<file path="config.mk">
export PLATFORM = ihp-sg13g2
export DESIGN_NAME = pipeline_ctrl
export DESIGN_NICKNAME = d
export VERILOG_FILES = /design/src/rtl/pipeline_ctrl.sv
export SDC_FILE = /design/constraint.sdc
export NUM_CORES = 1
export LEC_CHECK = 0
export BUFFER_PORTS_ARGS = -buffer_cell sg13g2_buf_4
export CAP_MARGIN = 10
export CORE_MARGIN = 20
export CORE_UTILIZATION = 50
export DETAILED_ROUTE_END_ITERATION = 10
export PLACE_DENSITY = 0.75
export SETUP_SLACK_MARGIN = 0.02
export SLEW_MARGIN = 0
export SYNTH_ARGS = -nofsm -noshare
export SYNTH_HDL_FRONTEND = slang
export SYNTH_SLANG_ARGS = --single-unit
export TNS_END_PERCENT = 5
</file>
<file path="constraint.sdc">
create_clock -name clk_i -period 2 [get_ports clk_i]
set_clock_uncertainty 0.2 [all_clocks]
set_input_delay 0.4 -clock clk_i [delete_from_list [all_inputs] [get_ports clk_i]]
set_output_delay 0.4 -clock clk_i [all_outputs]
set_load 0.01 [all_outputs]
</file>
<file path="src/rtl/pipeline_ctrl.sv">
// Stall/flush controller for the 5-stage core: turns hazard, redirect, memory
// handshake and halt requests into per-stage enables/flushes, plus perf counters.
module pipeline_ctrl #(
  parameter int CNT_WIDTH    = 32,
  parameter int DRAIN_CYCLES = 3
) (
  input  logic                 clk_i,
  input  logic                 rst_ni,
  input  logic                 load_use_stall_i,
  input  logic                 redirect_i,
  input  logic                 dmem_req_i,
  input  logic                 dmem_ack_i,
  input  logic                 imem_valid_i,
  input  logic                 halt_i,
  output logic                 pc_en_o,
  output logic                 if_id_en_o,
  output logic                 if_id_flush_o,
  output logic                 id_ex_en_o,
  output logic                 id_ex_flush_o,
  output logic                 ex_mem_en_o,
  output logic                 mem_wb_en_o,
  output logic                 halted_o,
  output logic [1:0]           state_o,
  output logic [CNT_WIDTH-1:0] stall_cnt_o,
  output logic [CNT_WIDTH-1:0] flush_cnt_o
);

  localparam int DW = (DRAIN_CYCLES > 1) ? $clog2(DRAIN_CYCLES) : 1;
  localparam logic [CNT_WIDTH-1:0] CNT_MAX = {CNT_WIDTH{1'b1}};
  localparam logic [CNT_WIDTH-1:0] CNT_ONE = {{(CNT_WIDTH-1){1'b0}}, 1'b1};

  typedef enum logic [1:0] {
    ST_RUN      = 2'd0,
    ST_MEM_WAIT = 2'd1,
    ST_DRAIN    = 2'd2,
    ST_HALTED   = 2'd3
  } state_e;

  state_e                 state_r;
  state_e                 next_state_s;
  logic [DW-1:0]          drain_cnt_r;
  logic [CNT_WIDTH-1:0]   stall_cnt_r;
  logic [CNT_WIDTH-1:0]   flush_cnt_r;

  logic mem_stall_s;
  logic apply_rules_s;
  logic drain_load_s;
  logic drain_dec_s;
  logic flush_inc_s;
  logic stall_inc_s;
  logic halted_s;
  logic pc_en_s, if_id_en_s, if_id_flush_s, id_ex_en_s, id_ex_flush_s, ex_mem_en_s, mem_wb_en_s;

  assign mem_stall_s = dmem_req_i & ~dmem_ack_i;

  // Next-state and per-stage control decode from current state and hazard inputs
  always_comb begin
    pc_en_s       = 1'b1;
    if_id_en_s    = 1'b1;
    if_id_flush_s = 1'b0;
    id_ex_en_s    = 1'b1;
    id_ex_flush_s = 1'b0;
    ex_mem_en_s   = 1'b1;
    mem_wb_en_s   = 1'b1;
    halted_s      = 1'b0;
    next_state_s  = state_r;
    apply_rules_s = 1'b0;
    drain_load_s  = 1'b0;
    drain_dec_s   = 1'b0;
    flush_inc_s   = 1'b0;

    case (state_r)
      ST_RUN: begin
        if (mem_stall_s) begin
          {pc_en_s, if_id_en_s, id_ex_en_s, ex_mem_en_s, mem_wb_en_s} = 5'b00000;
          next_state_s = ST_MEM_WAIT;
        end else begin
          apply_rules_s = 1'b1;
        end
      end
      ST_MEM_WAIT: begin
        if (!dmem_ack_i) begin
          {pc_en_s, if_id_en_s, id_ex_en_s, ex_mem_en_s, mem_wb_en_s} = 5'b00000;
        end else begin
          apply_rules_s = 1'b1;
          next_state_s  = ST_RUN;
        end
      end
      ST_DRAIN: begin
        if (mem_stall_s) begin
          {pc_en_s, if_id_en_s, id_ex_en_s, ex_mem_en_s, mem_wb_en_s} = 5'b00000;
        end else begin
          pc_en_s       = 1'b0;
          if_id_flush_s = 1'b1;
          id_ex_flush_s = 1'b1;
          if (drain_cnt_r == {DW{1'b0}}) begin
            next_state_s = ST_HALTED;
          end else begin
            drain_dec_s = 1'b1;
          end
        end
      end
      ST_HALTED: begin
        {pc_en_s, if_id_en_s, id_ex_en_s, ex_mem_en_s, mem_wb_en_s} = 5'b00000;
        halted_s = 1'b1;
      end
      default: begin
        {pc_en_s, if_id_en_s, id_ex_en_s, ex_mem_en_s, mem_wb_en_s} = 5'b00000;
        next_state_s = ST_RUN;
      end
    endcase

    // A redirect makes the load-use and halt requests wrong-path, so it ranks first
    if (apply_rules_s) begin
      if (redirect_i) begin
        if_id_flush_s = 1'b1;
        id_ex_flush_s = 1'b1;
        flush_inc_s   = 1'b1;
      end else if (load_use_stall_i) begin
        pc_en_s       = 1'b0;
        if_id_en_s    = 1'b0;
        id_ex_flush_s = 1'b1;
      end else if (halt_i) begin
        pc_en_s       = 1'b0;
        if_id_flush_s = 1'b1;
        next_state_s  = ST_DRAIN;
        drain_load_s  = 1'b1;
      end else if (!imem_valid_i) begin
        pc_en_s       = 1'b0;
        if_id_flush_s = 1'b1;
      end else begin
        pc_en_s       = 1'b1;
      end
    end else begin
      drain_load_s = drain_load_s;
    end
  end

  assign stall_inc_s = ((state_r == ST_RUN) || (state_r == ST_MEM_WAIT)) && !pc_en_s;

  // FSM state, drain countdown and saturating perf counters
  always_ff @(posedge clk_i or negedge rst_ni) begin
    if (!rst_ni) begin
      state_r     <= ST_RUN;
      drain_cnt_r <= {DW{1'b0}};
      stall_cnt_r <= {CNT_WIDTH{1'b0}};
      flush_cnt_r <= {CNT_WIDTH{1'b0}};
    end else begin
      state_r <= next_state_s;
      if (drain_load_s) begin
        drain_cnt_r <= DW'(DRAIN_CYCLES - 1);
      end else if (drain_dec_s) begin
        drain_cnt_r <= drain_cnt_r - {{(DW-1){1'b0}}, 1'b1};
      end
      if (stall_inc_s && (stall_cnt_r != CNT_MAX)) begin
        stall_cnt_r <= stall_cnt_r + CNT_ONE;
      end
      if (flush_inc_s && (flush_cnt_r != CNT_MAX)) begin
        flush_cnt_r <= flush_cnt_r + CNT_ONE;
      end
    end
  end

  // Controls are forced quiet while reset is asserted
  assign pc_en_o       = rst_ni & pc_en_s;
  assign if_id_en_o    = rst_ni & if_id_en_s;
  assign if_id_flush_o = rst_ni & if_id_flush_s;
  assign id_ex_en_o    = rst_ni & id_ex_en_s;
  assign id_ex_flush_o = rst_ni & id_ex_flush_s;
  assign ex_mem_en_o   = rst_ni & ex_mem_en_s;
  assign mem_wb_en_o   = rst_ni & mem_wb_en_s;
  assign halted_o      = rst_ni & halted_s;
  assign state_o       = state_r;
  assign stall_cnt_o   = stall_cnt_r;
  assign flush_cnt_o   = flush_cnt_r;

endmodule

</file>
==> results.cfg, run 1 <==
[yosys]
synth_compound_area_share_pct = 4.808
synthXorXnorAreaFrac_pct = 11.73
avgSynthCellArea_um2 = 17.78
synthMuxAreaShare_pct = 1.173
synth-seq-area-share_pct = 53.83
synth_comb_area_leader = simple AND/OR/NAND/NOR gates
synth_cell_types = 28
yosys.area_share.simple_pct = 24.98
ys_seq_elements = 68
synth_area_um2 = 6189
ys.warnings.count = 1
synth_fp_nets = 356
syn-instance-count = 348

[worst_setup_path]
reg2reg_slack_ns = 0.35
startpoint_type = flop
cp-end-kind = output port
cp_max_fo = 8
worstPathRequired_ns = 1.40
worst_ep_arrival_time_ns = 1.18
setup.worst_path.class = flop to output port

[sta]
worst_pin_slew_ns = 0.3640
whs_ns = 0.04650
setup_tns_ns = 0
slew_headroom_pct = 85.48
fin_crit_ns = 1.780
drv_fanout = 1
finalSetupViolCount = 0
hold_viol = 0
slew_violations = 0
rsz0062_at_grt = false
fmaxAchievable_mhz = 561.9
fin_crit_sh_pct = 88.98

[power]
comb_power_share_pct = 14.9
leakagePower_nw = 301.8
irDropWorstVdd_mv = 5.921
power.density_nw_per_um2 = 474.7
pwr-share-seq_pct = 58.3
intPower_w = 0.002976
power_frac_clock_pct = 26.7
switchingPower_w = 0.0007650
p_sw_share_pct = 20.44

[routing]
drc = 0
via_per_inst = 5.987
avgRoutedWirePerCell_um = 24.99
first_iter_violations = 173
metal2_length_um = 6022
dr_wl_metal4_um = 177
antenna_left = 0
first_pass_iters = 4
wl_um = 11720
num_vias = 2808
dr_wl_metal3_um = 5522

[clock_tree]
cts_tree = done
cts_setup_buffers = 0
htreeDepth = 4
cts.sinks = 68
cts_root_buf = buf_4
path_clk_slew_ns = 0.03
insertion_delay_ns = 0.33
cts_buffer_depth = 2
numCtsBuffers = 17

[floorplan]
die_w_um = 151.3
fp.dieH_um = 151.3
io_pins = 82
fp.dieArea_um2 = 22880
core_um2 = 11740
initial_core_util_pct = 52.74
taps = 0
rows = 28

[finish]
drive_gt1_share_pct = 21.54
stdcell_count = 469
fillerInstances = 537
nets = 467
n_antenna_cell = 0
area_growth_syn_to_layout_pct = 27.35

[grt]
grt_usage_pct = 7.196
grt_pass1_wl_um = 19070
grt_max_degree = 17
gr-max-usage-layer = Metal2
metal4_usage_pct = 0
grt_pass1_vias = 2897
antenna_found_initial = 0
grt.overflow.total = 0
use_metal2_pct = 17.68
gr-usage-metal3_pct = 11.79

[outcome]
failed_checks = max-fanout violations
status = complete, but fails checks

[placed_design]
place_hpwl_um = 9379
place_inst = 440
gp_congestion = 0.5575
numPortBuffers = 81

[flow_run]
max_cap_violations = 0

[worst_hold_path]
min_path_type = input pin to flop
[routing by layer]
layer	share of wire (%)	vias up
Metal2	51	1283
Metal4	1.5	0
Metal5	0	-
Metal1	-	1493
Metal3	47	32
[registers in the layout (all words and copies together) (netlist names)]
name / count
stall_cnt_o: 32
state_o: 2
drain_cnt_r: 2
flush_cnt_o: 32
[power groups by stage]
stage | Clock, W | Combinational, W | Sequential, W
4_1_cts | 0.00102 | 0.000569 | 0.00218
6_report | 0.00100 | 0.000559 | 0.00218
2_1_floorplan | 0 | 0.000234 | 0.00220
5_1_grt | 0.00108 | 0.000623 | 0.00220
3_3_place_gp | 0 | 0.000554 | 0.00219
3_5_place_dp | 0 | 0.000567 | 0.00220
[cell usage in the layout, fill, tap and decap left out, drive strengths merged]
| cell type | instances |
|---|---|
| o21ai | 13 |
| and4 | 7 |
| a21o | 2 |
| xnor2 | 31 |
| nand3 | 19 |
| and3 | 5 |
| buf | 120 |
| nor2 | 22 |
| or3 | 2 |
| inv | 33 |
| nor2b | 3 |
| nand4 | 21 |
| a21oi | 17 |
| nor4 | 10 |
| nand2b | 6 |
| and2 | 13 |
| dfrbpq | 68 |
| nand2 | 21 |
| nand3b | 1 |
| or4 | 3 |
| nor3 | 24 |
| or2 | 5 |
| mux2 | 4 |
| xor2 | 19 |
[synthesized netlist by cell type]
cell / count / area (um^2)
dfrbpq_1: 68 / 3331
xnor2_1: 31 / 450.0
nor3_1: 24 / 217.7
inv_1: 21 / 114.3
nand2_1: 21 / 152.4
nand4_1: 21 / 228.6
nor2_1: 21 / 152.4
nand3_1: 19 / 172.4
xor2_1: 19 / 275.8
a21oi_1: 17 / 154.2
and2_1: 13 / 117.9
o21ai_1: 13 / 117.9
nor4_1: 9 / 97.98
and4_1: 7 / 101.6
buf_1: 7 / 50.80
nand2b_1: 6 / 54.43
and3_1: 5 / 63.50
or2_1: 5 / 45.36
mux2_1: 4 / 72.58
buf_2: 3 / 27.22
nor2b_1: 3 / 27.22
or4_1: 3 / 43.55
a21o_1: 2 / 25.40
or3_1: 2 / 25.40
buf_8: 1 / 23.59
nand3b_1: 1 / 12.70
nor2_2: 1 / 10.89
nor4_2: 1 / 21.77
[final timing paths]
kind	startpoint	end	cells after the start
worst max register to register	stall_cnt_o[1]$_DFFE_PN0P_	stall_cnt_o[30]$_DFFE_PN0P_	5
worst min-delay path	dmem_ack_i	state_o[0]$_DFF_PN0_	2
min in group asynchronous	rst_ni	drain_cnt_r[1]$_DFFE_PN0P_	1
max in group asynchronous	rst_ni	flush_cnt_o[18]$_DFFE_PN0P_	4
worst max-delay path	state_o[1]$_DFF_PN0_	if_id_flush_o	6
worst min register to register	stall_cnt_o[29]$_DFFE_PN0P_	stall_cnt_o[29]$_DFFE_PN0P_	1
[per-stage QoR]
| step | util [%] | setup WS [ns] | instance area [um^2] | total power [W] |
|---|---|---|---|---|
| after floorplan | - | 0.3848 | 6189 | 0.002429 |
| after CTS | 67.15 | 0.1483 | 7880 | 0.003773 |
| final | 67.16 | 0.2205 | 7882 | 0.003742 |
| after global placement | 63.25 | 0.2444 | 7423 | 0.002746 |
| after global routing | 67.16 | 0.08070 | 7882 | 0.003901 |
| after detailed placement | 63.25 | 0.1758 | 7423 | 0.002767 |
[critical path, cell delays in order (launching register included)]
cell	delay, ns
dfrbpq_1	0.20
buf_2	0.13
nand2b_1	0.11
nor2_1	0.13
nand2_1	0.10
o21ai_1	0.06
buf_4	0.12
[final cells by class]
type	count	area (um^2)	share of cell area [%]
sequential	68	3331	42.27
inverter	21	114.3	1.450
clock inverter	12	65.32	0.8287
clock buffer	17	391.9	4.972
timing repair buffer	103	1337	16.97
multi-input combinational	248	2642	33.52
[cells by family (layout without fill, tap and decap cells)]
family | count (synthesis) | in the layout
DFF | 68 | 68
AOI/OAI and AO/OA | 32 | 32
xor gates and xnor gates | 50 | 50
muxes | 4 | 4
buffers and inverters | 32 | 153
and+or+nand+nor | 162 | 162
[timing repair]
action,in CTS,in global routing
hold buffers,0,0
endpoints found under the setup margin,0,2
gates resized for setup,0,1
No activity file was read; power rests on OpenSTA's default activity.
==> run 2, diff against run 1 <==
Settings changed: BUFFER_PORTS_ARGS -buffer_cell sg13g2_buf_4 to -buffer_cell sg13g2_buf_2, SKIP_LAST_GASP set to 1.
==> run 2 against run 1 <==
  * The flow still finishes with violations (max-fanout violations)
  * Via count up 2.0%
  * Critical path type unchanged
  * Non-clock buffer count fell by 1
  * Global-route usage about the same
  * Final area decreased by 5.6%
  * Combinational power fell by 16%
  * Register-to-register slack got worse by 0.03 ns
  * Flip-flop and latch count is the same
==> results.cfg, run 2 (synthesis results as in run 1) <==
[power]
power_frac_clock_pct = 27.4
leakagePower_nw = 308.5
power_w = 0.003654
power.density_nw_per_um2 = 491.2
pwr-share-seq_pct = 59.7
comb_power_share_pct = 12.9
switchingPower_w = 0.0007609
intPower_w = 0.002893
irDropWorstVdd_mv = 8.401
p_sw_share_pct = 20.82

[floorplan]
die_w_um = 151.3
initial_core_util_pct = 52.74
fp.dieArea_um2 = 22880
core_um2 = 11740
fp.dieH_um = 151.3
io_pins = 82
taps = 0
rows = 28

[grt]
grt_pass1_wl_um = 18840
grt_max_degree = 17
grt_pass1_vias = 2968
grt_usage_pct = 7.166
antenna_found_initial = 0
grt.overflow.total = 0

[placed_design]
gp_congestion = 0.5613
numPortBuffers = 81
place_inst = 439
dp_slack_ns = 0.1530
place_hpwl_um = 9256

[clock_tree]
cts_tree = done
cts-hold-fix-buffers = 0
cts.sinks = 68
cts_root_buf = buf_4
insertion_delay_ns = 0.33
htreeDepth = 4
cts_setup_buffers = 0
cts_buffer_depth = 2
path_clk_slew_ns = 0.03
numCtsBuffers = 17
cts_resized = 0

[sta]
hold_viol = 0
worst_pin_slew_ns = 0.3862
rsz0062_at_grt = false
fin_crit_sh_pct = 90.04
setup_tns_ns = 0
finalSetupViolCount = 0
slew_violations = 0
worst_slack_ns = 0.1992
drv_fanout = 1
fin_crit_ns = 1.801
fmaxAchievable_mhz = 555.3
slew_headroom_pct = 84.60

[routing]
avgRoutedWirePerCell_um = 25.19
antenna_left = 0
first_pass_iters = 4
wl_um = 11790
drc = 0
num_vias = 2863
first_iter_violations = 127
via_per_inst = 6.118

[worst_setup_path]
worst_ep_arrival_time_ns = 1.20
slowest_stage = dfrbpq_1
r2r_cells = 5
worst-path-stages = 6
cpLargestDelayFamily = simple AND/OR/NAND/NOR gates
setup.worst_path.class = flop to output port
cp_max_fo = 7
startpoint_type = flop
cp-end-kind = output port
critPathBufInv = 2
worstPathRequired_ns = 1.40
slowest_delay_ns = 0.25
path_cells = buf_1 > nand2b_1 > nor2_2 > nand2_1 > o21ai_1 > buf_2

[finish]
n_antenna_cell = 0
fillerInstances = 603
nets = 466
area_growth_syn_to_layout_pct = 20.20
final_common_cell = buf_2
final_cell_mix = 83 x buf_2, 68 x dfrbpq_1, 33 x inv_1
drive_gt1_share_pct = 22.01
stdcell_count = 468
final_core_util_pct = 63.39

[flow_run]
max_cap_violations = 0

[outcome]
failed_checks = max-fanout violations
status = complete, but fails checks

[worst_hold_path]
min_path_type = input pin to flop
hold_path_depth = 2
==> run 2: routing by layer <==
layer | global-route usage [%] | up-vias | routed length, um
Metal1 | - | 1489 | -
Metal2 | 17.28 | 1312 | 5988
Metal4 | 0 | 0 | 256
Metal3 | 11.99 | 62 | 5543
Metal5 | 0 | - | 0
==> run 2: power groups by stage <==
stage / Clock, W / Combinational [W] / Sequential (W)
5_1_grt: 0.00108 / 0.000531 / 0.00220
3_3_place_gp: 0 / 0.000463 / 0.00219
4_1_cts: 0.00102 / 0.000480 / 0.00218
3_5_place_dp: 0 / 0.000478 / 0.00220
6_report: 0.00100 / 0.000472 / 0.00218
2_1_floorplan: 0 / 0.000234 / 0.00220
==> run 2: per-stage QoR <==
stage                     hold slack, ns  area [um^2]
final                            0.05389         7439
after global routing             0.04919         7439
after CTS                        0.03980         7435
after detailed placement         0.08729         6978
after global placement           0.07727         6978
after floorplan                  0.08939         6189
==> run 2: worst reg2reg max path, delay by kind of cell (launching register included) <==
family | cells | stage delay [ns]
DFF | 1 | 0.22
muxes | 1 | 0.21
and+or+nand+nor | 4 | 0.94
==> run 2: area by class of cell <==
class                   count  area (um^2)  area share [%]
clock inverters            12        65.32          0.8780
inverters                  21        114.3           1.537
multi-input cells         248         2645           35.56
flip-flops and latches     68         3331           44.78
clock buffers              17        391.9           5.268
repair buffers            102        890.9           11.98
==> run 2: path summary, 6_finish.rpt <==
check | slack, ns | start | end
max | 0.20 | state_o[1]$_DFF_PN0_ | id_ex_flush_o
min | 0.05 | dmem_ack_i | state_o[0]$_DFF_PN0_
max reg2reg | 0.32 | stall_cnt_o[3]$_DFFE_PN0P_ | stall_cnt_o[30]$_DFFE_PN0P_
min reg2reg | 0.09 | stall_cnt_o[29]$_DFFE_PN0P_ | stall_cnt_o[29]$_DFFE_PN0P_
max in group asynchronous | 0.79 | rst_ni | flush_cnt_o[6]$_DFFE_PN0P_
min in group asynchronous | 0.11 | rst_ni | stall_cnt_o[18]$_DFFE_PN0P_
==> run 3, diff against run 2 <==
Settings changed: CORE_UTILIZATION 50 to 30, PLACE_DENSITY 0.75 to 0.48.
==> run 3 against run 2 <==
  * The run still ends with max-fanout violations unresolved
  * Die area grew 47%
  * Power grew 20%
  * Global-route usage shrank 1.9 points
  * Flip-flop and latch count is the same
  * Hold slack gained 0.031 ns
  * Sequential share of layout area shrank 2.3 points
  * Combinational power grew 2%
  * Utilization shrank 24 points
  * Final cell count grew 1.3%
  * Via count shrank 2.4%
  * Largest cell class unchanged
  * Highest routed layer unchanged
==> results.cfg, run 3 (synthesis results as in run 1) <==
[finish]
n_antenna_cell = 0
area_growth_syn_to_layout_pct = 26.56
final_common_cell = buf_2
final_core_util_pct = 39.15
final_cell_area_um2 = 7833
stdcell_count = 474
drive_gt1_share_pct = 21.10
nets = 472
final_cell_mix = 81 x buf_2, 68 x dfrbpq_1, 33 x inv_1

[routing]
wl_um = 12920
drc = 0
top_layer = Metal4
first_pass_iters = 4
avgRoutedWirePerCell_um = 27.25
dr_wl_metal3_um = 5659
first_iter_violations = 135
num_vias = 2795
antenna_left = 0
metal2_length_um = 7186
via_per_inst = 5.897
dr_wl_metal4_um = 72

[clock_tree]
path_clk_slew_ns = 0.03
cts_tree = done
cts_root_buf = buf_8
cts_buffer_depth = 2
cts_setup_buffers = 0
numCtsBuffers = 17
insertion_delay_ns = 0.29
cts-hold-fix-buffers = 0
cts_resized = 0
htreeDepth = 4
cts.sinks = 68

[floorplan]
io_pins = 82
die_w_um = 183.6
taps = 0
core_um2 = 20010
fp.dieArea_um2 = 33720
initial_core_util_pct = 30.94
rows = 37
fp.dieH_um = 183.6

[sta]
slew_headroom_pct = 84.42
worst_pin_slew_ns = 0.3906
fin_crit_ns = 1.756
slew_violations = 0
fmaxAchievable_mhz = 569.6
fin_crit_sh_pct = 87.78
hold_viol = 0
whs_ns = 0.08495
rsz0062_at_grt = false
setup_tns_ns = 0
drv_fanout = 1
finalSetupViolCount = 0

[worst_hold_path]
min_path_type = flop to flop

[flow_run]
max_cap_violations = 0

[power]
power.density_nw_per_um2 = 559.6
irDropWorstVdd_mv = 5.190
leakagePower_nw = 805.3

[outcome]
failed_checks = max-fanout violations
status = complete, but fails checks

[grt]
grt_pass1_vias = 2931
antenna_found_initial = 0
grt.overflow.total = 0
grt_pass1_wl_um = 20150
grt_usage_pct = 5.302
grt_max_degree = 17

[worst_setup_path]
setup.worst_path.class = flop to output port
critPathBufInv = 2
path_cells = buf_1 > a21oi_1 > o21ai_1 > o21ai_1 > buf_2
slowest_delay_ns = 0.24
worstPathRequired_ns = 1.40
startpoint_type = flop
cpLargestDelayFamily = compound AO/OA/AOI/OAI gates
worst_ep_arrival_time_ns = 1.16
cp_max_fo = 7
slowest_stage = dfrbpq_1
cp-end-kind = output port
cp_common_cell = o21ai_1

[placed_design]
post_dp_cell_area_um2 = 7018
place_hpwl_um = 9939
place_inst = 445
gp_congestion = 0.5028
numPortBuffers = 81
run 3: changes by cell type in the layout (fill, tap and decap cells not counted):
cell    previous run  this run
buf_1             19        27
buf_4              1         0
buf_16             0        16
buf_2             83        81
nor2_1            20        21
buf_8             16         1
nor2_2             2         1
run 3: cell type report:
cell class              count  area (um^2)
multi-input cells         248         2642
clock buffers              17        749.3
flip-flops and latches     68         3331
inverters                  21        114.3
clock inverters            12        65.32
repair buffers            108        930.8
fillers                  1259        12170
run 3: per-stage QoR:
step | setup slack, ns | total power (W)
floorplan | 0.3848 | 0.002429
global placement | 0.1708 | 0.002688
detailed placement | 0.1095 | 0.002693
CTS | 0.2176 | 0.004448
global route | 0.1111 | 0.004562
finish | 0.2443 | 0.004383
run 3: path summary, 6_finish.rpt:
kind,from,end,slack (ns),cells after the start
worst max-delay path,state_o[1]$_DFF_PN0_,if_id_flush_o,0.24,5
worst min-delay path,stall_cnt_o[29]$_DFFE_PN0P_,stall_cnt_o[29]$_DFFE_PN0P_,0.08,1
worst max register to register,flush_cnt_o[7]$_DFFE_PN0P_,flush_cnt_o[21]$_DFFE_PN0P_,0.34,7
worst min register to register,stall_cnt_o[29]$_DFFE_PN0P_,stall_cnt_o[29]$_DFFE_PN0P_,0.08,1
max in group asynchronous,rst_ni,flush_cnt_o[27]$_DFFE_PN0P_,0.73,4
min in group asynchronous,rst_ni,state_o[0]$_DFF_PN0_,0.15,1
run 3: worst reg2reg max path, delay by kind of cell, from the launching register on:
kind / cells / stage delay [ns]
and+or+nand+nor: 4 / 0.69
xor gates and xnor gates: 1 / 0.10
buffers and inverters: 2 / 0.33
DFF: 1 / 0.21
run 3: metal layers:
layer	global-route usage, %	up-vias
Metal1	-	1504
Metal2	13.59	1272
Metal4	0	0
Metal3	8.235	19
Metal5	0	-
run 3: power by group:
| group | switching, W | internal (W) |
|---|---|---|
| Sequential | 0.000128 | 0.00206 |
| Combinational | 0.000259 | 0.000221 |
| Clock | 0.000505 | 0.00121 |
